File: config.mk
export PLATFORM = ihp-sg13g2
export DESIGN_NAME = fg_packet_sink
export DESIGN_NICKNAME = d
export VERILOG_FILES = /design/src/rtl/fg_packet_sink.sv
export SDC_FILE = /design/constraint.sdc
export NUM_CORES = 1
export LEC_CHECK = 0
export BUFFER_PORTS_ARGS = -buffer_cell sg13g2_buf_1
export CAP_MARGIN = 25
export CORE_ASPECT_RATIO = 1.2
export CORE_MARGIN = 17
export CORE_UTILIZATION = 52
export DETAILED_ROUTE_END_ITERATION = 10
export GPL_TIMING_DRIVEN = 0
export PLACE_DENSITY = 0.76
export SETUP_SLACK_MARGIN = 0.02
export SLEW_MARGIN = 20
export SYNTH_ARGS = -nofsm -noshare
export SYNTH_HDL_FRONTEND = slang
export SYNTH_SLANG_ARGS = --single-unit
File: constraint.sdc
create_clock -name clk -period 6.5 [get_ports clk]
set_clock_uncertainty 0.15 [all_clocks]
set_input_delay 1.3 -clock clk [delete_from_list [all_inputs] [get_ports clk]]
set_output_delay 1.3 -clock clk [all_outputs]
set_load 0.05 [all_outputs]
File: src/rtl/fg_packet_sink.sv
// Packet sink: takes a destination header followed by an AXI-stream payload and
// reports one descriptor (dest, byte length, error flags) per packet, plus running stats.
module fg_packet_sink #(
   parameter int DEST_WIDTH = 8,
   parameter int DATA_WIDTH = 64,
   parameter int KEEP_WIDTH = DATA_WIDTH / 8
) (
   input  logic                  clk,
   input  logic                  rst,

   input  logic                  input_hdr_valid,
   output logic                  input_hdr_ready,
   input  logic [DEST_WIDTH-1:0] input_hdr_dest,

   input  logic [DATA_WIDTH-1:0] input_payload_tdata,
   input  logic [KEEP_WIDTH-1:0] input_payload_tkeep,
   input  logic                  input_payload_tvalid,
   output logic                  input_payload_tready,
   input  logic                  input_payload_tlast,
   input  logic                  input_payload_tuser,

   output logic                  output_pd_valid,
   input  logic                  output_pd_ready,
   output logic [DEST_WIDTH-1:0] output_pd_dest,
   output logic [31:0]           output_pd_len,
   output logic [2:0]            output_pd_err,

   output logic                  busy,
   output logic [31:0]           packet_count,
   output logic [63:0]           byte_count,
   output logic [31:0]           error_count
);

   typedef enum logic [1:0] {
      IDLE    = 2'd0,
      PAYLOAD = 2'd1,
      REPORT  = 2'd2
   } state_t;

   state_t state, state_next;

   logic                  ready_en;
   logic [DEST_WIDTH-1:0] dest_q;
   logic [31:0]           len_q;
   logic [2:0]            err_q;

   logic                  hdr_fire;
   logic                  beat_fire;
   logic [31:0]           keep_bytes;
   logic [32:0]           len_sum;
   logic [31:0]           len_new;
   logic [KEEP_WIDTH:0]   keep_inc;
   logic                  keep_full;
   logic                  keep_contig;
   logic                  keep_bad;
   logic [2:0]            err_new;

   // Payload data is not inspected, only counted.
   logic unused_tdata;
   assign unused_tdata = ^input_payload_tdata;

   function automatic logic [31:0] popcount(input logic [KEEP_WIDTH-1:0] v);
      logic [31:0] n;
      n = '0;
      for (int i = 0; i < KEEP_WIDTH; i++) begin
         n = n + {31'd0, v[i]};
      end
      return n;
   endfunction

   assign hdr_fire  = input_hdr_valid && input_hdr_ready;
   assign beat_fire = input_payload_tvalid && input_payload_tready;

   assign keep_bytes = popcount(input_payload_tkeep);
   assign len_sum    = {1'b0, len_q} + {1'b0, keep_bytes};
   assign len_new    = len_sum[32] ? 32'hFFFF_FFFF : len_sum[31:0];

   // A mask is contiguous from bit 0 exactly when adding one clears every set bit.
   assign keep_inc    = {1'b0, input_payload_tkeep} + {{KEEP_WIDTH{1'b0}}, 1'b1};
   assign keep_full   = &input_payload_tkeep;
   assign keep_contig = (input_payload_tkeep != '0) &&
                        (({1'b0, input_payload_tkeep} & keep_inc) == '0);
   assign keep_bad    = input_payload_tlast ? !keep_contig : !keep_full;

   assign err_new = {err_q[2] | len_sum[32],
                     err_q[1] | keep_bad,
                     err_q[0] | (input_payload_tlast & input_payload_tuser)};

   // NOTE: every output of this block gets a default before the case so no latches are inferred.
   always_comb begin
      state_next           = state;
      input_hdr_ready      = 1'b0;
      input_payload_tready = 1'b0;
      output_pd_valid      = 1'b0;
      case (state)
         IDLE: begin
            input_hdr_ready = ready_en;
            if (input_hdr_valid && ready_en) state_next = PAYLOAD;
         end
         PAYLOAD: begin
            input_payload_tready = 1'b1;
            if (input_payload_tvalid && input_payload_tlast) state_next = REPORT;
         end
         REPORT: begin
            output_pd_valid = 1'b1;
            if (output_pd_ready) state_next = IDLE;
         end
         default: state_next = IDLE;
      endcase
   end

   assign busy = (state != IDLE);

   // NOTE: sequential state uses non-blocking assignments so all registers update from pre-edge values.
   always_ff @(posedge clk or posedge rst) begin
      if (rst) begin
         state    <= IDLE;
         ready_en <= 1'b0;
      end else begin
         state    <= state_next;
         ready_en <= 1'b1;
      end
   end

   always_ff @(posedge clk or posedge rst) begin
      if (rst) begin
         dest_q         <= '0;
         len_q          <= '0;
         err_q          <= '0;
         output_pd_dest <= '0;
         output_pd_len  <= '0;
         output_pd_err  <= '0;
         packet_count   <= '0;
         byte_count     <= '0;
         error_count    <= '0;
      end else begin
         if (hdr_fire) begin
            dest_q <= input_hdr_dest;
            len_q  <= '0;
            err_q  <= '0;
         end
         if (beat_fire) begin
            len_q <= len_new;
            err_q <= err_new;
            // Descriptor and stats are captured together on the closing beat.
            if (input_payload_tlast) begin
               output_pd_dest <= dest_q;
               output_pd_len  <= len_new;
               output_pd_err  <= err_new;
               packet_count   <= packet_count + 32'd1;
               byte_count     <= byte_count + {32'd0, len_new};
               if (|err_new) error_count <= error_count + 32'd1;
            end
         end
      end
   end

endmodule

File: ihp-sg13g2_excerpts/config.mk
# From ihp-sg13g2/config.mk (excerpt)
# A value set with ?= is a default, which the design's own settings replace.
export DONT_USE_CELLS += \
sg13g2_lgcp_1 \
sg13g2_sighold \
sg13g2_slgcp_1 \
sg13g2_dfrbp_2
export MIN_ROUTING_LAYER    ?= Metal2
export MAX_ROUTING_LAYER    ?= Metal5
File: ihp-sg13g2_excerpts/tech.lef
# From ihp-sg13g2/lef/sg13g2_tech.lef (excerpt)
LAYER Metal1
  TYPE ROUTING ;
  DIRECTION HORIZONTAL ;
  PITCH 0.42 ;
  WIDTH 0.16 ;
END Metal1
LAYER Metal2
  TYPE ROUTING ;
  DIRECTION VERTICAL ;
  PITCH 0.48 ;
  WIDTH 0.20 ;
END Metal2
LAYER Metal3
  TYPE ROUTING ;
  DIRECTION HORIZONTAL ;
  PITCH 0.42 ;
  WIDTH 0.20 ;
END Metal3
LAYER Metal4
  TYPE ROUTING ;
  DIRECTION VERTICAL ;
  PITCH 0.48 ;
  WIDTH 0.20 ;
END Metal4
LAYER Metal5
  TYPE ROUTING ;
  DIRECTION HORIZONTAL ;
  PITCH 0.42 ;
  WIDTH 0.20 ;
END Metal5
# From ihp-sg13g2/lef/sg13g2_stdcell.lef (excerpt)
SITE CoreSite
  CLASS CORE ;
  SIZE 0.48 BY 3.78 ;
END CoreSite
File: ihp-sg13g2_excerpts/setRC.tcl
# From ihp-sg13g2/setRC.tcl (excerpt)
# Resistance in kohm and capacitance in pF, per um of wire. Final timing uses extracted values instead.
set_layer_rc -layer Metal2 -resistance 2.53519E-03 -capacitance 1.69121E-04
set_layer_rc -layer Metal3 -resistance 1.54329E-03 -capacitance 1.82832E-04
set_layer_rc -layer Metal4 -resistance 6.31424E-04 -capacitance 1.66454E-04
set_layer_rc -layer Metal5 -resistance 6.84051E-04 -capacitance 8.57431E-05
set_wire_rc -signal -resistance 2.07259E-03 -capacitance 1.73072E-04
set_wire_rc -clock -resistance 2.48603E-03 -capacitance 1.44812E-04
File: ihp-sg13g2_excerpts/cells.lib
/* Parts of the Liberty data used for synthesis and timing (excerpt, values as in the source).
   Cells: for some kinds of gate, the type with the most total area after synthesis of the first
   run. Some cells of the worst setup path after synthesis of the first run are included. Delay
   tables are given for some arcs of that path. Where several tables fit an arc's edges, the slowest
   sets its delay; tables that set no delay on this path are left out. Everything else is left out.
   */
/* ihp-sg13g2/lib/sg13g2_stdcell_typ_1p20V_25C.lib */
library (sg13g2_stdcell_typ_1p20V_25C) {
  delay_model : table_lookup;
  capacitive_load_unit (1,pf);
  leakage_power_unit : "1pW";
  time_unit : "1ns";
  voltage_unit : "1V";
  nom_temperature : 25;
  nom_voltage : 1.2;
  operating_conditions (sg13g2_stdcell_typ_1p20V_25C) {
    process : 1;
    temperature : 25;
    voltage : 1.2;
  }
  lu_table_template (TIMING_DELAY_7x7ds1) {
    variable_1 : input_net_transition;
    variable_2 : total_output_net_capacitance;
  }
  cell (sg13g2_and4_1) {
    area : 14.5152;
    pin (X) {
      direction : "output";
      function : "(A*B*C*D)";
      timing () {
        related_pin : "C";
        timing_sense : positive_unate;
        timing_type : combinational;
        cell_rise (TIMING_DELAY_7x7ds1) {
          index_1 ("0.0186, 0.0966, 0.174, 0.3294, 0.6408, 1.263, 2.5074");
          index_2 ("0.001, 0.0234, 0.039, 0.0648, 0.108, 0.18, 0.3");
          values ( \
            "0.135677, 0.218892, 0.264012, 0.336482, 0.456441, 0.65585, 0.988265", \
            "0.163985, 0.247489, 0.292928, 0.36531, 0.48539, 0.684994, 1.01794", \
            "0.185561, 0.270213, 0.315775, 0.388469, 0.508559, 0.708161, 1.04128", \
            "0.219531, 0.307341, 0.353256, 0.42628, 0.546785, 0.74646, 1.07889", \
            "0.270197, 0.363509, 0.410133, 0.483019, 0.603446, 0.803371, 1.13614", \
            "0.337828, 0.445484, 0.495133, 0.56716, 0.688023, 0.887675, 1.21953", \
            "0.431613, 0.562597, 0.6174, 0.694354, 0.817206, 1.01706, 1.35046" \
          );
        }
      }
    }
    pin (A) {
      direction : "input";
      capacitance : 0.00236977;
    }
    pin (B) {
      direction : "input";
      capacitance : 0.00249579;
    }
    pin (C) {
      direction : "input";
      capacitance : 0.00249119;
    }
    pin (D) {
      direction : "input";
      capacitance : 0.00249915;
    }
  }
  cell (sg13g2_dfrbpq_1) {
    area : 48.9888;
    cell_leakage_power : 510.516;
    pin (Q) {
      direction : "output";
      function : "IQ";
    }
    pin (CLK) {
      direction : "input";
      capacitance : 0.00276968;
    }
    pin (D) {
      direction : "input";
      capacitance : 0.00141962;
    }
    pin (RESET_B) {
      direction : "input";
      capacitance : 0.00508666;
    }
    ff (IQ,IQN) {
      clear : "RESET_B'";
      clocked_on : "CLK";
      next_state : "D";
    }
  }
  cell (sg13g2_nand2_1) {
    area : 7.2576;
    cell_leakage_power : 81.2456;
    pin (Y) {
      direction : "output";
      function : "!(A*B)";
    }
    pin (A) {
      direction : "input";
      capacitance : 0.00288593;
    }
    pin (B) {
      direction : "input";
      capacitance : 0.00297812;
    }
  }
  cell (sg13g2_nand4_1) {
    area : 10.8864;
    pin (Y) {
      direction : "output";
      function : "!(A*B*C*D)";
      timing () {
        related_pin : "D";
        timing_sense : negative_unate;
        timing_type : combinational;
        cell_fall (TIMING_DELAY_7x7ds1) {
          index_1 ("0.0186, 0.0966, 0.174, 0.3294, 0.6408, 1.263, 2.5074");
          index_2 ("0.001, 0.0234, 0.039, 0.0648, 0.108, 0.18, 0.3");
          values ( \
            "0.0829563, 0.26089, 0.383439, 0.585524, 0.924268, 1.4886, 2.429", \
            "0.108794, 0.289985, 0.412895, 0.615797, 0.954387, 1.51909, 2.45905", \
            "0.1265, 0.313436, 0.436884, 0.639755, 0.978807, 1.54337, 2.48389", \
            "0.15249, 0.354015, 0.480567, 0.684932, 1.02435, 1.58912, 2.53059", \
            "0.187634, 0.422377, 0.557601, 0.77073, 1.11463, 1.68012, 2.62139", \
            "0.228723, 0.531543, 0.685669, 0.918641, 1.28188, 1.86062, 2.80524", \
            "0.284925, 0.693449, 0.885356, 1.15815, 1.56272, 2.18255, 3.1595" \
          );
        }
      }
    }
    pin (A) {
      direction : "input";
      capacitance : 0.00287103;
    }
    pin (B) {
      direction : "input";
      capacitance : 0.00301034;
    }
    pin (C) {
      direction : "input";
      capacitance : 0.00302907;
    }
    pin (D) {
      direction : "input";
      capacitance : 0.00299934;
    }
  }
  cell (sg13g2_nor2_1) {
    area : 7.2576;
    cell_leakage_power : 82.9235;
    pin (Y) {
      direction : "output";
      function : "!(A+B)";
    }
    pin (A) {
      direction : "input";
      capacitance : 0.00304068;
    }
    pin (B) {
      direction : "input";
      capacitance : 0.00291906;
    }
  }
  cell (sg13g2_o21ai_1) {
    area : 9.072;
    cell_leakage_power : 126.64;
    pin (Y) {
      direction : "output";
      function : "!((A1+A2)*B1)";
    }
    pin (A1) {
      direction : "input";
      capacitance : 0.00337155;
    }
    pin (A2) {
      direction : "input";
      capacitance : 0.0033406;
    }
    pin (B1) {
      direction : "input";
      capacitance : 0.00320963;
    }
  }
  cell (sg13g2_xnor2_1) {
    area : 14.5152;
    cell_leakage_power : 194.767;
    pin (Y) {
      direction : "output";
      function : "!(A^B)";
      timing () {
        related_pin : "A";
        timing_sense : positive_unate;
        timing_type : combinational;
        when : "B";
        cell_rise (TIMING_DELAY_7x7ds1) {
          index_1 ("0.0186, 0.0966, 0.174, 0.3294, 0.6408, 1.263, 2.5074");
          index_2 ("0.001, 0.0234, 0.039, 0.0648, 0.108, 0.18, 0.3");
          values ( \
            "0.0729248, 0.140903, 0.184162, 0.255574, 0.375121, 0.574498, 0.906366", \
            "0.10391, 0.172873, 0.216345, 0.287862, 0.407449, 0.606753, 0.939012", \
            "0.125105, 0.195179, 0.238819, 0.31038, 0.43007, 0.62939, 0.961544", \
            "0.155739, 0.228027, 0.271689, 0.343391, 0.463161, 0.66248, 0.994477", \
            "0.198068, 0.277419, 0.320882, 0.392566, 0.512153, 0.711541, 1.04369", \
            "0.25358, 0.345386, 0.390384, 0.462101, 0.581458, 0.78095, 1.11214", \
            "0.325783, 0.438232, 0.486742, 0.560578, 0.68154, 0.882217, 1.21422" \
          );
        }
      }
    }
    pin (A) {
      direction : "input";
      capacitance : 0.00562179;
    }
    pin (B) {
      direction : "input";
      capacitance : 0.00508831;
    }
  }
}
== Word-level counts from Yosys, hierarchy flattened ==
Index checks and enable logic that the tools add are counted.

* Bits in registers: 217
* Logic and storage cells: 63
* Bits of input ports: 87

* Bitwise logic cells: 5
* Equal/unequal tests: 5
* Reductions and logical operators: 17
* Add/subtract/negate cells: 12
* Multiplexer cells: 13

{| class="wikitable"
|+ Operator list
! kind !! count
|-
| 2-to-1 mux 32 bit || 3
|-
| adder 32 x 1 -> 32 bit (second input constant) || 2
|-
| adder 64 x 32 -> 64 bit || 1
|-
| adder 32 x 8 -> 33 bit || 1
|-
| adder 8 x 1 -> 9 bit (second input constant) || 1
|-
| AND 8 x 9 -> 9 bit || 1
|-
| zero test 9 bit || 1
|-
| adder 7 x 1 -> 8 bit || 1
|-
| AND reduction 8 bit || 1
|-
| nonzero test 8 bit || 1
|-
| adder 6 x 1 -> 7 bit || 1
|-
| adder 5 x 1 -> 6 bit || 1
|-
| 2-to-1 mux 2 bit || 3
|-
| 2-to-1 mux 3 bit || 2
|-
| != test 2 bit (second input constant) || 3
|-
| case mux 2 bit (3 select lines) || 1
|-
| AND reduction 3 bit || 2
|-
| adder 4 x 1 -> 5 bit || 1
|-
| logical AND 1 bit || 5
|-
| adder 3 x 1 -> 4 bit || 1
|-
| 2-to-1 mux 1 bit || 4
|-
| nonzero test 2 bit || 2
|-
| adder 2 x 1 -> 3 bit || 1
|-
| OR 1 bit || 3
|-
| other kinds (8) || 9
|}

== Longest topological paths before layout ==
Gate-level depths: netlist of the first run.

* Depth after elaboration: 11
* Gate-level depth with buffers: 28
* Mapped depth without buffers: 19

== Worst setup path before layout of the first run ==
OpenSTA, ideal clock, no wires.

* Path kind: input to register
* Start: in input_payload_tkeep[5]
* End: reg error_count[31]
* Library setup time: 0.129 ns
* Stages on the path: 26
* Path buffers: 7
* Arrival time: 4.456 ns
* Slack: 1.765 ns
* Required time: 6.221 ns
* Path through: buf_2 -> xnor2_1 -> xnor2_1 -> buf_2 -> mux2_1 -> a22oi_1 -> and2_1 -> buf_8 -> a221oi_1 -> a21oi_2 -> nand4_1 -> nor2_2 -> and4_1 -> buf_2 -> and4_1 -> buf_2 -> and4_1 -> and2_2 -> buf_8 -> and4_1 -> buf_8 -> and3_2 -> and2_2 -> and3_2 -> nand3_1 -> xnor2_1

* Word-level cells in the longest chain between the ends: 9

{| class="wikitable"
|+ Ends and longest elaborated chain
! element !! line !! source
|-
| start, declared || 16 || <nowiki>input logic [KEEP_WIDTH-1:0] input_payload_tkeep,</nowiki>
|-
| parallel branches: the longest is 7 deep, another holds adder 32 x 8 -> 33 bit || - ||
|-
| OR reduction 3 bit * || 152 || <nowiki>if (|err_new) error_count <= error_count + 32'd1;</nowiki>
|-
| AND reduction 3 bit (no source line) * || - ||
|-
| end signal, assigned || 152 ||
|-
| end, declared || 31 || <nowiki>output logic [31:0] error_count</nowiki>
|}

Mark *: on every way between the ends.
A chain may end at the register's enable or synchronous reset.

== Worst setup path after layout of the first run ==
* Start: in input_payload_tkeep[0]
* End: reg byte_count[29]

* Word-level cells in the longest chain between the ends: 10

{| class="wikitable"
|+ Ends and longest elaborated chain
! element !! line !! source
|-
| adder 1 x 1 -> 2 bit || 66 || <nowiki>n = n + {31'd0, v[i]};</nowiki>
|-
| adder 2 x 1 -> 3 bit || 66 ||
|-
| adder 3 x 1 -> 4 bit || 66 ||
|-
| adder 4 x 1 -> 5 bit || 66 ||
|-
| adder 5 x 1 -> 6 bit || 66 ||
|-
| adder 6 x 1 -> 7 bit || 66 ||
|-
| adder 7 x 1 -> 8 bit || 66 ||
|-
| adder 32 x 8 -> 33 bit || 75 || <nowiki>assign len_sum = {1'b0, len_q} + {1'b0, keep_bytes};</nowiki>
|-
| 2-to-1 mux 32 bit || 76 || <nowiki>assign len_new = len_sum[32] ? 32'hFFFF_FFFF : len_sum[31:0];</nowiki>
|-
| adder 64 x 32 -> 64 bit || 151 || <nowiki>byte_count <= byte_count + {32'd0, len_new};</nowiki>
|-
| end signal, assigned || 151 ||
|-
| end, declared || 30 || <nowiki>output logic [63:0] byte_count,</nowiki>
|}

No other way between the ends.

== The excerpt's cells in the synthesized netlist of the first run ==
{| class="wikitable"
|+ Cells by type
! cell type !! count !! area of all instances (um^2)
|-
| dfrbpq_1 || 217 || 10630.6
|-
| xnor2_1 || 143 || 2075.7
|-
| o21ai_1 || 129 || 1170.3
|-
| nand2_1 || 150 || 1088.6
|-
| nor2_1 || 101 || 733.0
|-
| and4_1 || 30 || 435.5
|-
| nand4_1 || 33 || 359.3
|-
| other types (29) || 675 || 7017.2
|-
| total || 1478 || 23510.1
|}

== Worst setup path after synthesis of the first run, arc by arc ==
OpenSTA, ideal clock, no wires.

* Path kind: input to register
* Arrival at the input port: 1.3000 ns

{| class="wikitable"
|+ Arcs
! cell type !! timing arc !! edges !! input slew (ns) !! load capacitance (pF) !! cell delay (ns) !! arrival at the output (ns)
|-
| buf_2 || A -> X || rise -> rise || 0.0000 || 0.0236 || 0.0816 || 1.3816
|-
| xnor2_1 || A -> Y || rise -> rise || 0.0584 || 0.0051 || 0.1013 || 1.4829
|-
| xnor2_1 || B -> Y || rise -> rise || 0.0767 || 0.0027 || 0.0971 || 1.5800
|-
| buf_2 || A -> X || rise -> rise || 0.0619 || 0.0315 || 0.1239 || 1.7039
|-
| mux2_1 || S -> X || rise -> fall || 0.0751 || 0.0116 || 0.1940 || 1.8979
|-
| a22oi_1 || A1 -> Y || fall -> rise || 0.0597 || 0.0051 || 0.0936 || 1.9915
|-
| and2_1 || B -> X || rise -> rise || 0.0868 || 0.0117 || 0.1311 || 2.1226
|-
| buf_8 || A -> X || rise -> rise || 0.0615 || 0.0343 || 0.0898 || 2.2124
|-
| a221oi_1 || B2 -> Y || rise -> fall || 0.0323 || 0.0090 || 0.0895 || 2.3019
|-
| a21oi_2 || A1 -> Y || fall -> rise || 0.1033 || 0.0145 || 0.1112 || 2.4132
|-
| nand4_1 || D -> Y || rise -> fall || 0.0901 || 0.0105 || 0.1836 || 2.5967
|-
| nor2_2 || B -> Y || fall -> rise || 0.1838 || 0.0140 || 0.1217 || 2.7184
|-
| [2 not listed] || - || - || - || - || - || -
|-
| and4_1 || D -> X || rise -> rise || 0.0400 || 0.0027 || 0.1535 || 3.1344
|-
| buf_2 || A -> X || rise -> rise || 0.0437 || 0.0140 || 0.0881 || 3.2224
|-
| and4_1 || D -> X || rise -> rise || 0.0410 || 0.0078 || 0.1730 || 3.3954
|-
| and2_2 || B -> X || rise -> rise || 0.0626 || 0.0087 || 0.1185 || 3.5140
|-
| buf_8 || A -> X || rise -> rise || 0.0453 || 0.0189 || 0.0759 || 3.5898
|-
| and4_1 || C -> X || rise -> rise || 0.0242 || 0.0087 || 0.1664 || 3.7562
|-
| buf_8 || A -> X || rise -> rise || 0.0654 || 0.0200 || 0.0861 || 3.8423
|-
| and3_2 || B -> X || rise -> rise || 0.0257 || 0.0078 || 0.1373 || 3.9796
|-
| and2_2 || B -> X || rise -> rise || 0.0501 || 0.0109 || 0.1168 || 4.0964
|-
| and3_2 || C -> X || rise -> rise || 0.0492 || 0.0114 || 0.1570 || 4.2535
|-
| nand3_1 || C -> Y || rise -> fall || 0.0571 || 0.0051 || 0.0949 || 4.3484
|-
| xnor2_1 || B -> Y || fall -> fall || 0.1042 || 0.0014 || 0.1078 || 4.4562
|}

* Arrival time: 4.4562 ns
* Required time: 6.2208 ns
* Slack: 1.7646 ns

==> run summary, run 1 <==
Outcome -> finished clean
Routed length on Metal4 -> 3.00 mm
Max-fanout violation count -> 0
Number of top-level pins -> 262
Post-Synthesis Mean Instance Area -> 15.9 um2
Sink Count -> 217
Metal3 wirelength from detailed routing -> 22.2 mm
Total congestion overflow after global routing -> 0
Slowest library cell on the worst path -> a221oi_1
Nature of the critical path startpoint -> input port
Maximum ir drop on the vdd rail -> 4680 uV
Post-CTS Setup Bufs -> 0
Maximum net fanout on the critical path -> 8
Synthesis Warnings -> 1
Fraction of layout instances using a drive strength above 1 -> 5.90%
Starting DRC count in detailed routing -> 936
Hold_sp -> output_pd_len[10]
Total setup violations reported at the end of the flow -> 0
Post-layout utilization of the core -> 60.6%
Number of port buffers -> 193
Gate count after technology mapping -> 1478
Power density over the cells -> 151 nW/um2
Antenna Cells -> 0
Relative area change from synthesis to final layout -> 14.9%
Die Span Y -> 267 um
Tap cells -> 0
Post-synthesis net count -> 1565
Number of resized instances in the post-cts repair step -> 0
Proportion of synthesized chip area in sequential cells -> 45.2%
Last weighted congestion value of the routability-driven placer -> 0.545
Min-Delay Path Depth -> 2
CTS root buffer -> buf_8
Synthesized area -> 23500 um2
Relative slew slack -> 83.3%
Required arrival time at the worst endpoint -> 6.54 ns
RSZ-0062 raised after global routing -> false
Via-to-Cell Ratio -> 6.51
Number of hold violations in the final report -> 0
Initial Util -> 52.7%
Routed length on Metal2 -> 25.9 mm
Global-route wire length before repair -> 80.1 mm
R2r endpoint -> byte_count[50]
Crit path from -> input_payload_tkeep[0]
Half-perimeter wire length of the detailed placement result -> 40.7 mm
Crit path arrival time -> 5.68 ns
Worst reg2reg path depth -> 31
Count of cell types in the netlist -> 36
Hold EP -> output_pd_len[10]
Post-synthesis sequential element count -> 217
Clock tree from TritonCTS -> built
CORE AREA -> 44600 um2
Tot Pwr -> 4.08 mW
Num CTS Buffers -> 33
Number of H-tree levels -> 2
Via count of the first global-routing pass -> 11600
NumNets Final -> 1884
Detailed-route wire length -> 51.1 mm
Crit end category -> flip-flop
Slowest stage delay, CP -> 0.28 ns
Area enclosed by the die boundary -> 60900 um2
Measured slew at the worst slew-check pin -> 0.419 ns
Length of the first detailed-routing pass in iterations -> 5
Type of the setup path with the least slack -> input port to flip-flop
LEAKAGE -> 1250 nW
Worst hold-check path type -> flip-flop to flip-flop
Clock transition at the register clock pins on the worst setup and hold paths after CTS -> 0.03 ns
FP Rows -> 61
Post-DRT Antenna Nets -> 0
Number of maximum-capacitance constraint violations -> 0
Final Cycle Share -> 86.7%
Shortest clock period the worst path allows after layout -> 5.64 ns
Register-to-register path setup slack -> 1.84 ns
GRT Resource Usage Total -> 10.9%
Crit Reg-Reg Startpoint -> len_q[7]
Max Slew Vio Count -> 0
Largest net degree at the start of global routing -> 9
Vias -> 11700
Number of DRC violations after detailed routing -> 0
Initial antenna violation count -> 0
Average detailed-routed wire length per instance -> 28.4 um
Maximum number of buffers from clock root to sink -> 3
Latest clock arrival within the worst-skew pair -> 0.31 ns
Peak clock frequency supported by timing -> 177 MHz
Cts hold-fix bufs -> 0
Chip width -> 228 um
-- cell usage in the layout (no fill, tap or decap), types with 10 or more instances in the layout --
| master | count |
|---|---|
| a21o_1 | 29 |
| a21oi_1 | 67 |
| a221oi_1 | 21 |
| a22oi_1 | 24 |
| and2_1 | 46 |
| and3_1 | 18 |
| and4_1 | 30 |
| buf_1 | 352 |
| buf_16 | 29 |
| buf_2 | 35 |
| buf_4 | 10 |
| buf_8 | 14 |
| dfrbpq_1 | 217 |
| inv_1 | 61 |
| mux2_1 | 38 |
| nand2_1 | 150 |
| nand2b_1 | 13 |
| nand3_1 | 91 |
| nand4_1 | 33 |
| nor2_1 | 101 |
| nor2b_1 | 12 |
| nor3_1 | 31 |
| nor4_1 | 14 |
| o21ai_1 | 129 |
| or2_1 | 11 |
| or3_1 | 15 |
| xnor2_1 | 143 |
| xor2_1 | 38 |
-- synth_stat cells --
| cell type | instances | area (um2) |
|---|---|---|
| dfrbpq_1 | 217 | 10600 |
| nand2_1 | 150 | 1090 |
| xnor2_1 | 143 | 2080 |
| o21ai_1 | 129 | 1170 |
| nor2_1 | 101 | 733 |
| nand3_1 | 91 | 826 |
| buf_1 | 68 | 494 |
| a21oi_1 | 67 | 608 |
| inv_1 | 60 | 327 |
| and2_1 | 46 | 417 |
| mux2_1 | 38 | 689 |
| xor2_1 | 38 | 552 |
| buf_2 | 35 | 318 |
| nand4_1 | 33 | 359 |
| nor3_1 | 31 | 281 |
| and4_1 | 30 | 435 |
| a21o_1 | 29 | 368 |
| a22oi_1 | 24 | 260 |
| a221oi_1 | 21 | 305 |
| and3_1 | 18 | 229 |
| or3_1 | 15 | 191 |
| nor4_1 | 14 | 152 |
| nand2b_1 | 13 | 118 |
| nor2b_1 | 12 | 109 |
| or2_1 | 11 | 99.8 |
| buf_4 | 10 | 145 |
| buf_8 | 9 | 212 |
| a21oi_2 | 6 | 87.1 |
| nor2_2 | 6 | 65.3 |
| nand3b_1 | 5 | 63.5 |
| and2_2 | 2 | 21.8 |
| and3_2 | 2 | 25.4 |
| mux2_2 | 1 | 20.0 |
| nor2b_2 | 1 | 12.7 |
| or4_1 | 1 | 14.5 |
| tiehi | 1 | 7.26 |
-- final cells by class --
type / count / area (um2)
fillers: 2352 / 17600
multi-input cells: 1078 / 11400
flip-flops and latches: 217 / 10600
repair buffers: 284 / 2060
clock buffers: 34 / 1430
plain buffers: 122 / 1170
inverters: 60 / 327
tie cells: 1 / 7.26
clock inverters: 1 / 5.44
-- sequential cells by signal, summed over array words and instances, names as in the netlist --
| signal | flops |
|---|---|
| output_pd_len | 32 |
| ready_en | 1 |
| output_pd_dest | 8 |
| packet_count | 32 |
| state | 2 |
| len_q | 32 |
| err_q | 3 |
| error_count | 32 |
| byte_count | 64 |
| dest_q | 8 |
| output_pd_err | 3 |
-- metal layers --
layer | vias to the layer above | global-route usage [%] | share of wire, %
Metal3 | 436 | 16.8 | 43
Metal2 | 5386 | 27.5 | 51
Metal1 | 5865 | - | -
Metal4 | 5 | 0.384 | 5.9
Metal5 | - | 0 | 0.098
-- worst max-delay path by stage --
stage / endpoint / cells past startpoint
floorplan: byte_count[0] / 1
global placement: output_pd_dest[4] / 2
detailed placement: byte_count[62] / 28
CTS: byte_count[62] / 28
global route: byte_count[50] / 28
finish: byte_count[29] / 30
-- kinds of logic (layout without fill, tap and decap cells) --
group / Yosys count / in the layout / synth area share, %
simple gates: 582 / 582 / 22.3
compound gates: 276 / 276 / 11.9
flops: 217 / 217 / 45.2
buf+inv: 182 / 501 / 6.36
xor+xnor: 181 / 181 / 11.2
mux: 39 / 39 / 3.02
other cells: 1 / 1 / 0.0309
-- stage by stage --
| stage | hold slack, ns | instances | TNS [ns] | setup slack [ns] | area [um2] |
|---|---|---|---|---|---|
| 6_report | 0.126 | 1797 | 0 | 0.863 | 27000 |
| 5_1_grt | 0.142 | 1797 | 0 | 0.561 | 27000 |
| 3_3_place_gp | 0.119 | 1671 | -40.50 | -0.281 | 24900 |
| 2_1_floorplan | 0.111 | 1478 | 0 | 1.17 | 23500 |
| 3_5_place_dp | 0.122 | 1762 | 0 | 0.650 | 25600 |
| 4_1_cts | 0.131 | 1797 | 0 | 0.981 | 27000 |
-- worst max-delay path: cells and delay by family --
kind                      cells  cell delay, ns
and+or+nand+nor               6            0.76
buffers and inverters        11            1.49
xor gates and xnor gates      1            0.11
AOI/OAI and AO/OA            11            1.85
muxes                         1            0.14
-- report_power, final --
| part | switching [mW] | internal [mW] |
|---|---|---|
| registers | 0.0647 | 2.01 |
| logic | 0.610 | 0.315 |
| clock network | 0.384 | 0.701 |
| total | 1.06 | 3.02 |
Power figures use the tool's default switching activity.
==> run 2, diff against run 1 <==
--- a/config.mk
+++ b/config.mk
@@ -5,14 +5,13 @@
 export SDC_FILE = /design/constraint.sdc
 export NUM_CORES = 1
 export LEC_CHECK = 0
-export BUFFER_PORTS_ARGS = -buffer_cell sg13g2_buf_1
 export CAP_MARGIN = 25
 export CORE_ASPECT_RATIO = 1.2
-export CORE_MARGIN = 17
 export CORE_UTILIZATION = 52
 export DETAILED_ROUTE_END_ITERATION = 10
+export DONT_BUFFER_PORTS = 1
 export GPL_TIMING_DRIVEN = 0
-export PLACE_DENSITY = 0.76
+export PLACE_DENSITY = 0.69
 export SETUP_SLACK_MARGIN = 0.02
 export SLEW_MARGIN = 20
 export SYNTH_ARGS = -nofsm -noshare
==> run summary, run 2 (synthesis results as in run 1) <==
NumNets Final -> 1692 (-10%)
Average detailed-routed wire length per instance -> 31.9 um (+12%)
Initial antenna violation count -> 0 (unchanged)
Number of H-tree levels -> 2 (unchanged)
Number of maximum-capacitance constraint violations -> 0 (unchanged)
Number of top-level pins -> 262 (unchanged)
Relative area change from synthesis to final layout -> 8.96%
Hold_sp -> err_q[2]
Slowest library cell on the worst path -> xor2_1
Worst hold-check path type -> flip-flop to flip-flop
Crit end category -> flip-flop
Detailed-route wire length -> 51.2 mm (+0.16%)
Initial Util -> 52.7% (unchanged)
Sink Count -> 217 (unchanged)
Final Cycle Share -> 88.3% (+1.5 points)
Maximum ir drop on the vdd rail -> 4390 uV (-6.3%)
Number of resized instances in the post-cts repair step -> 0 (unchanged)
Clock tree from TritonCTS -> built
Max Slew Vio Count -> 0 (unchanged)
Length of the first detailed-routing pass in iterations -> 5 (unchanged)
Largest reg by FF count -> byte_count
Switch share -> 25.9% (-0.048 points)
Clock transition at the register clock pins on the worst setup and hold paths after CTS -> 0.03 ns (about the same)
Fraction of layout instances using a drive strength above 1 -> 6.60% (+0.71 points)
Power density over the cells -> 157 nW/um2 (+4.2%)
Die Span Y -> 268 um (+0.37%)
Cts hold-fix bufs -> 0 (unchanged)
Half-perimeter wire length of the detailed placement result -> 40.8 mm (+0.30%)
Largest net degree at the start of global routing -> 9 (unchanged)
Maximum net fanout on the critical path -> 8 (unchanged)
Sequential share of power -> 55.9% (+5.2 points)
Crit path from -> input_payload_tkeep[3]
RSZ-0062 raised after global routing -> false
Storage element area -> 10600 um2 (unchanged)
Filler cell count -> 2390 (+1.6%)
Post-DRT Antenna Nets -> 0 (unchanged)
Total setup violations reported at the end of the flow -> 0 (unchanged)
Last weighted congestion value of the routability-driven placer -> 0.526 (-3.5%)
Outcome -> finished clean
Gate power share -> 17.2% (-5.5 points)
Area of the multi-input gates -> 11400 um2 (unchanged)
Max-fanout violation count -> 0 (unchanged)
Required arrival time at the worst endpoint -> 6.52 ns (-0.02 ns)
Maximum number of buffers from clock root to sink -> 3 (unchanged)
Tot Pwr -> 4.03 mW (-1.2%)
Starting DRC count in detailed routing -> 689 (-26%)
Number of port buffers -> 0 (-100%)
Chip width -> 229 um (+0.44%)
Crit Reg-Reg Startpoint -> len_q[7]
Crit path arrival time -> 5.75 ns (+0.07 ns)
Slowest stage delay, CP -> 0.37 ns (+0.09 ns)
Total congestion overflow after global routing -> 0 (unchanged)
Num CTS Buffers -> 33 (unchanged)
Post-CTS Setup Bufs -> 0 (unchanged)
Latest clock arrival within the worst-skew pair -> 0.31 ns (about the same)
Leading cell type in the layout, fill and taps excluded -> dfrbpq_1
Buf+Inv Stages, Crit Path -> 10 (-1)
LEAKAGE -> 1330 nW (+6.3%)
Area enclosed by the die boundary -> 61400 um2 (+0.81%)
Tap cells -> 0 (unchanged)
Cell Count, Final, Fillers Out -> 1605 (-11%)
Peak clock frequency supported by timing -> 174 MHz (-1.7%)
CTS root buffer -> buf_8
FP Rows -> 61 (unchanged)
Via-to-Cell Ratio -> 6.78 (+4.1%)
Nature of the critical path startpoint -> input port
Type of the setup path with the least slack -> input port to flip-flop
Top delay family on crit path -> simple AND/OR/NAND/NOR gates
Shortest clock period the worst path allows after layout -> 5.74 ns (+0.0994 ns)
Number of cells in the design after placement -> 1570 (-11%)
Most frequent cell on the critical path -> buf_1
Internal power consumption -> 2.99 mW (-1.1%)
Vias -> 10900 (-7.0%)
Number of hold violations in the final report -> 0 (unchanged)
Antenna Cells -> 0 (unchanged)
CORE AREA -> 44600 um2 (unchanged)
Power spent charging and discharging nets -> 1.04 mW (-1.3%)
GRT Resource Usage Total -> 10.8% (-0.093 points)
Global-route wire length before repair -> 78.5 mm (-2.1%)
Most frequent cells in the layout -> dfrbpq_1 (217), buf_1 (160), nand2_1 (150)
Number of DRC violations after detailed routing -> 0 (unchanged)
Measured slew at the worst slew-check pin -> 0.555 ns (+0.136 ns)
Proportion of power drawn by the clock network -> 26.9% (+0.3 points)
Relative slew slack -> 77.9% (-5.4 points)
Flip-flop count of the largest register, all copies and words added -> 64 (unchanged)
Via count of the first global-routing pass -> 10900 (-5.8%)
[run 2: cell types whose count changed in the layout (fill, tap and decap cells not counted)]
cell | before | now
buf_1 | 352 | 160
[run 2: cell type report]
type | count | area share, %
Tie cell | 1 | 0.0283
Sequential cell | 217 | 41.5
Timing Repair Buffer | 92 | 2.61
Clock buffer | 34 | 5.60
Clock inverter | 1 | 0.0212
Inverter | 60 | 1.27
Buffer | 122 | 4.56
Multi-Input combinational cell | 1078 | 44.4
[run 2: per-stage QoR]
step                      setup WS [ns]  utilization (%)  hold slack (ns)  setup TNS (ns)  area [um2]
after floorplan                    1.17                -            0.111               0       23500
after global placement           -0.234             52.7            0.124          -31.43       23500
after detailed placement          0.550             54.2            0.133               0       24200
after CTS                         0.843             57.4            0.142               0       25600
after global routing              0.428             57.4            0.167               0       25600
final                             0.763             57.4            0.146               0       25600
[run 2: metal layers]
| metal | share of wire (%) | up-vias | global-route usage [%] | wire length (um) |
|---|---|---|---|---|
| Metal1 | - | 5484 | - | - |
| Metal2 | 51 | 5097 | 26.3 | 26300 |
| Metal3 | 45 | 285 | 17.4 | 23000 |
| Metal4 | 3.6 | 8 | 0.361 | 1830 |
| Metal5 | 0.12 | - | 0 | 60 |
[run 2: worst paths after layout]
| path | to | depth (start not counted) | slack (ns) |
|---|---|---|---|
| setup reg to reg | byte_count[45] | 31 | 1.72 |
| max in group asynchronous | len_q[11] | 6 | 4.05 |
| hold / removal | err_q[2] | 2 | 0.15 |
| hold reg to reg | err_q[2] | 2 | 0.15 |
| min in group asynchronous | byte_count[26] | 3 | 1.38 |
| setup / recovery | byte_count[45] | 28 | 0.76 |
[run 2: tightest hold or removal path, cell delays in order, from the launching register on]
cell,delay [ns]
dfrbpq_1,0.18
a21oi_1,0.05
nor2_1,0.03
[run 2: power by group through the flow]
stage	Sequential [mW]	Clock, mW	Combinational (mW)
floorplan	2.25	0	0.518
global route	2.27	1.14	0.763
global placement	2.30	0	0.641
finish	2.26	1.08	0.694
detailed placement	2.27	0	0.683
CTS	2.26	1.10	0.686
==> run 3, diff against run 2 <==
--- a/config.mk
+++ b/config.mk
@@ -5,13 +5,13 @@
 export SDC_FILE = /design/constraint.sdc
 export NUM_CORES = 1
 export LEC_CHECK = 0
-export CAP_MARGIN = 25
+export CAP_MARGIN = 20
 export CORE_ASPECT_RATIO = 1.2
 export CORE_UTILIZATION = 52
 export DETAILED_ROUTE_END_ITERATION = 10
 export DONT_BUFFER_PORTS = 1
 export GPL_TIMING_DRIVEN = 0
-export PLACE_DENSITY = 0.69
+export PLACE_DENSITY = 0.72
 export SETUP_SLACK_MARGIN = 0.02
 export SLEW_MARGIN = 20
 export SYNTH_ARGS = -nofsm -noshare
==> constraint.sdc (replaced) <==
create_clock -name clk -period 4.8 [get_ports clk]
set_clock_uncertainty 0.15 [all_clocks]
set_input_delay 0.96 -clock clk [delete_from_list [all_inputs] [get_ports clk]]
set_output_delay 0.96 -clock clk [all_outputs]
set_load 0.05 [all_outputs]
==> run summary, run 3 (synthesis results as in run 1) <==
Total setup violations reported at the end of the flow -> 0 (unchanged)
Max-fanout violation count -> 0 (unchanged)
Flip-flop count of the largest register, all copies and words added -> 64 (unchanged)
Crit Reg-Reg Startpoint -> len_q[7]
Number of H-tree levels -> 2 (unchanged)
Area of all placed cells without fillers -> 26200 um2 (+2.2%)
Tap cells -> 0 (unchanged)
Global-route wire length before repair -> 77.7 mm (-1.0%)
Routed length on Metal4 -> 2.71 mm (+48%)
Worst Hold Slack -> 0.141 ns (-0.00524 ns)
Num CTS Buffers -> 33 (unchanged)
Relative area change from synthesis to final layout -> 11.4%
Most frequent cells in the layout -> dfrbpq_1 (217), buf_1 (187), nand2_1 (147)
Total congestion overflow after global routing -> 0 (unchanged)
Post-DRT Antenna Nets -> 0 (unchanged)
Maximum number of buffers from clock root to sink -> 3 (unchanged)
Number of hold violations in the final report -> 0 (unchanged)
Tot Pwr -> 5.55 mW (+38%)
Storage element area -> 10600 um2 (unchanged)
Maximum ir drop on the vdd rail -> 8770 uV (+100%)
Chip width -> 229 um (unchanged)
Antenna Cells -> 0 (unchanged)
Length of the first detailed-routing pass in iterations -> 5 (unchanged)
Shortest clock period the worst path allows after layout -> 4.60 ns
Number of cells in the design after placement -> 1571 (+0.064%)
Crit path arrival time -> 4.62 ns (-1.13 ns)
RSZ-0062 raised after global routing -> false
Die Span Y -> 268 um (unchanged)
Sequential share of power -> 55.0% (-0.9 points)
Leading cell type in the layout, fill and taps excluded -> dfrbpq_1
Largest reg by FF count -> byte_count
Internal power consumption -> 4.10 mW (+37%)
Area of the multi-input gates -> 11500 um2 (+1.1%)
Area enclosed by the die boundary -> 61400 um2 (unchanged)
Clock tree from TritonCTS -> built
Type of the setup path with the least slack -> input port to flip-flop
Power spent charging and discharging nets -> 1.45 mW (+39%)
Post-layout utilization of the core -> 58.7% (+1.3 points)
Worst hold-check path type -> flip-flop to flip-flop
Average detailed-routed wire length per instance -> 31.1 um (-2.4%)
Detailed-route wire length -> 51.5 mm (+0.57%)
Last weighted congestion value of the routability-driven placer -> 0.529 (+0.57%)
Hold_sp -> err_q[2]
Total Neg Setup Slack -> 0 ns (unchanged)
Starting DRC count in detailed routing -> 794 (+15%)
LEAKAGE -> 1310 nW (-1.1%)
FP Rows -> 61 (unchanged)
Number of DRC violations after detailed routing -> 0 (unchanged)
Gate power share -> 18.5% (+1.3 points)
Worst setup slack after layout -> 0.204 ns (-0.560 ns)
Measured slew at the worst slew-check pin -> 0.575 ns (+0.0200 ns)
Routed length on Metal2 -> 26.1 mm (-0.50%)
Latest clock arrival within the worst-skew pair -> 0.31 ns (about the same)
Initial antenna violation count -> 0 (unchanged)
Largest net degree at the start of global routing -> 9 (unchanged)
Power density over the cells -> 212 nW/um2 (+35%)
Nature of the critical path startpoint -> input port
Number of top-level pins -> 262 (unchanged)
Sink Count -> 217 (unchanged)
Outcome -> finished clean
Filler cell count -> 2310 (-3.3%)
Number of maximum-capacitance constraint violations -> 0 (unchanged)
Placed cell area -> 24200 um2 (about the same)
CORE AREA -> 44600 um2 (unchanged)
Vias -> 11200 (+2.6%)
Post-placement setup slack -> -0.750 ns (-1.30 ns)
Number of port buffers -> 0 (unchanged)
Slowest library cell on the worst path -> a221oi_1
CTS root buffer -> buf_8
Clock transition at the register clock pins on the worst setup and hold paths after CTS -> 0.03 ns (about the same)
Slowest stage delay, CP -> 0.22 ns (-0.15 ns)
Proportion of power drawn by the clock network -> 26.5% (-0.4 points)
Via-to-Cell Ratio -> 6.75 (-0.38%)
Cell Count, Final, Fillers Out -> 1653 (+3.0%)
Crit path from -> input_payload_tkeep[3]
Final Cycle Share -> 95.8%
Most frequent cell on the critical path -> buf_2
Crit end category -> flip-flop
Relative slew slack -> 77.1% (-0.80 points)
Initial Util -> 52.7% (unchanged)
Maximum net fanout on the critical path -> 8 (unchanged)
Peak clock frequency supported by timing -> 218 MHz
NumNets Final -> 1740 (+2.8%)
Metal3 wirelength from detailed routing -> 22.6 mm (-1.9%)
Half-perimeter wire length of the detailed placement result -> 40.4 mm (-1.2%)
Fraction of layout instances using a drive strength above 1 -> 8.95% (+2.3 points)
Switch share -> 26.1% (+0.26 points)
Required arrival time at the worst endpoint -> 4.82 ns (-1.70 ns)
Max Slew Vio Count -> 0 (unchanged)
Via count of the first global-routing pass -> 10700 (-1.5%)
GRT Resource Usage Total -> 10.7% (-0.12 points)
==> run 3: cell types whose count changed in the layout (fill, tap and decap cells not counted), moves of 4 or more <==
| cell | previous run | this run |
|---|---|---|
| buf_1 | 160 | 187 |
| buf_2 | 35 | 46 |
| buf_4 | 10 | 19 |
| nor4_1 | 14 | 9 |
| nor4_2 | 0 | 5 |
| nor2_1 | 101 | 97 |
| nor2_2 | 6 | 10 |
==> run 3: power by group through the flow <==
stage	clock [mW]	combinational, mW	sequential [mW]
2_1_floorplan	0	0.702	3.04
3_3_place_gp	0	0.864	3.09
3_5_place_dp	0	0.930	3.08
4_1_cts	1.49	0.944	3.06
5_1_grt	1.55	1.12	3.08
6_report	1.47	1.02	3.05
==> run 3: worst paths after layout <==
check / endpoint / cells after the start / slack (ns)
max: byte_count[29] / 30 / 0.20
min reg2reg: err_q[2] / 2 / 0.14
max in group asynchronous: packet_count[30] / 6 / 2.75
min: err_q[2] / 2 / 0.14
max reg2reg: error_count[31] / 28 / 0.42
min in group asynchronous: len_q[25] / 3 / 1.01
==> run 3: repair_timing <==
| item | in CTS | in global routing |
|---|---|---|
| setup endpoints to repair | 44 | 45 |
| pin swaps | 10 | 28 |
| setup buffers | 17 | 30 |
| resized for setup | 17 | 32 |
| hold buffers | 0 | 0 |
==> run 3: area by class of cell <==
| type | instances | share of cell area [%] |
|---|---|---|
| inverters | 60 | 1.25 |
| clock buffers | 34 | 5.47 |
| clock inverters | 1 | 0.0208 |
| flip-flops and latches | 217 | 40.6 |
| multi-input cells | 1078 | 43.9 |
| tie cells | 1 | 0.0277 |
| plain buffers | 122 | 4.55 |
| repair buffers | 140 | 4.18 |
==> run 3: metal layers <==
layer   global-route usage (%)  part of all wire [%]  vias to the layer above
Metal5                       0                 0.074                        -
Metal4                   0.514                   5.3                        4
Metal3                    16.8                    44                      411
Metal2                    26.4                    51                     5164
Metal1                       -                     -                     5578
==> run 3: worst max-delay path: cells and delay by family <==
kind	cells	cell delay (ns)
compound gates	10	1.14
xor+xnor	2	0.25
buf+inv	11	1.27
mux	1	0.20
simple gates	6	0.79
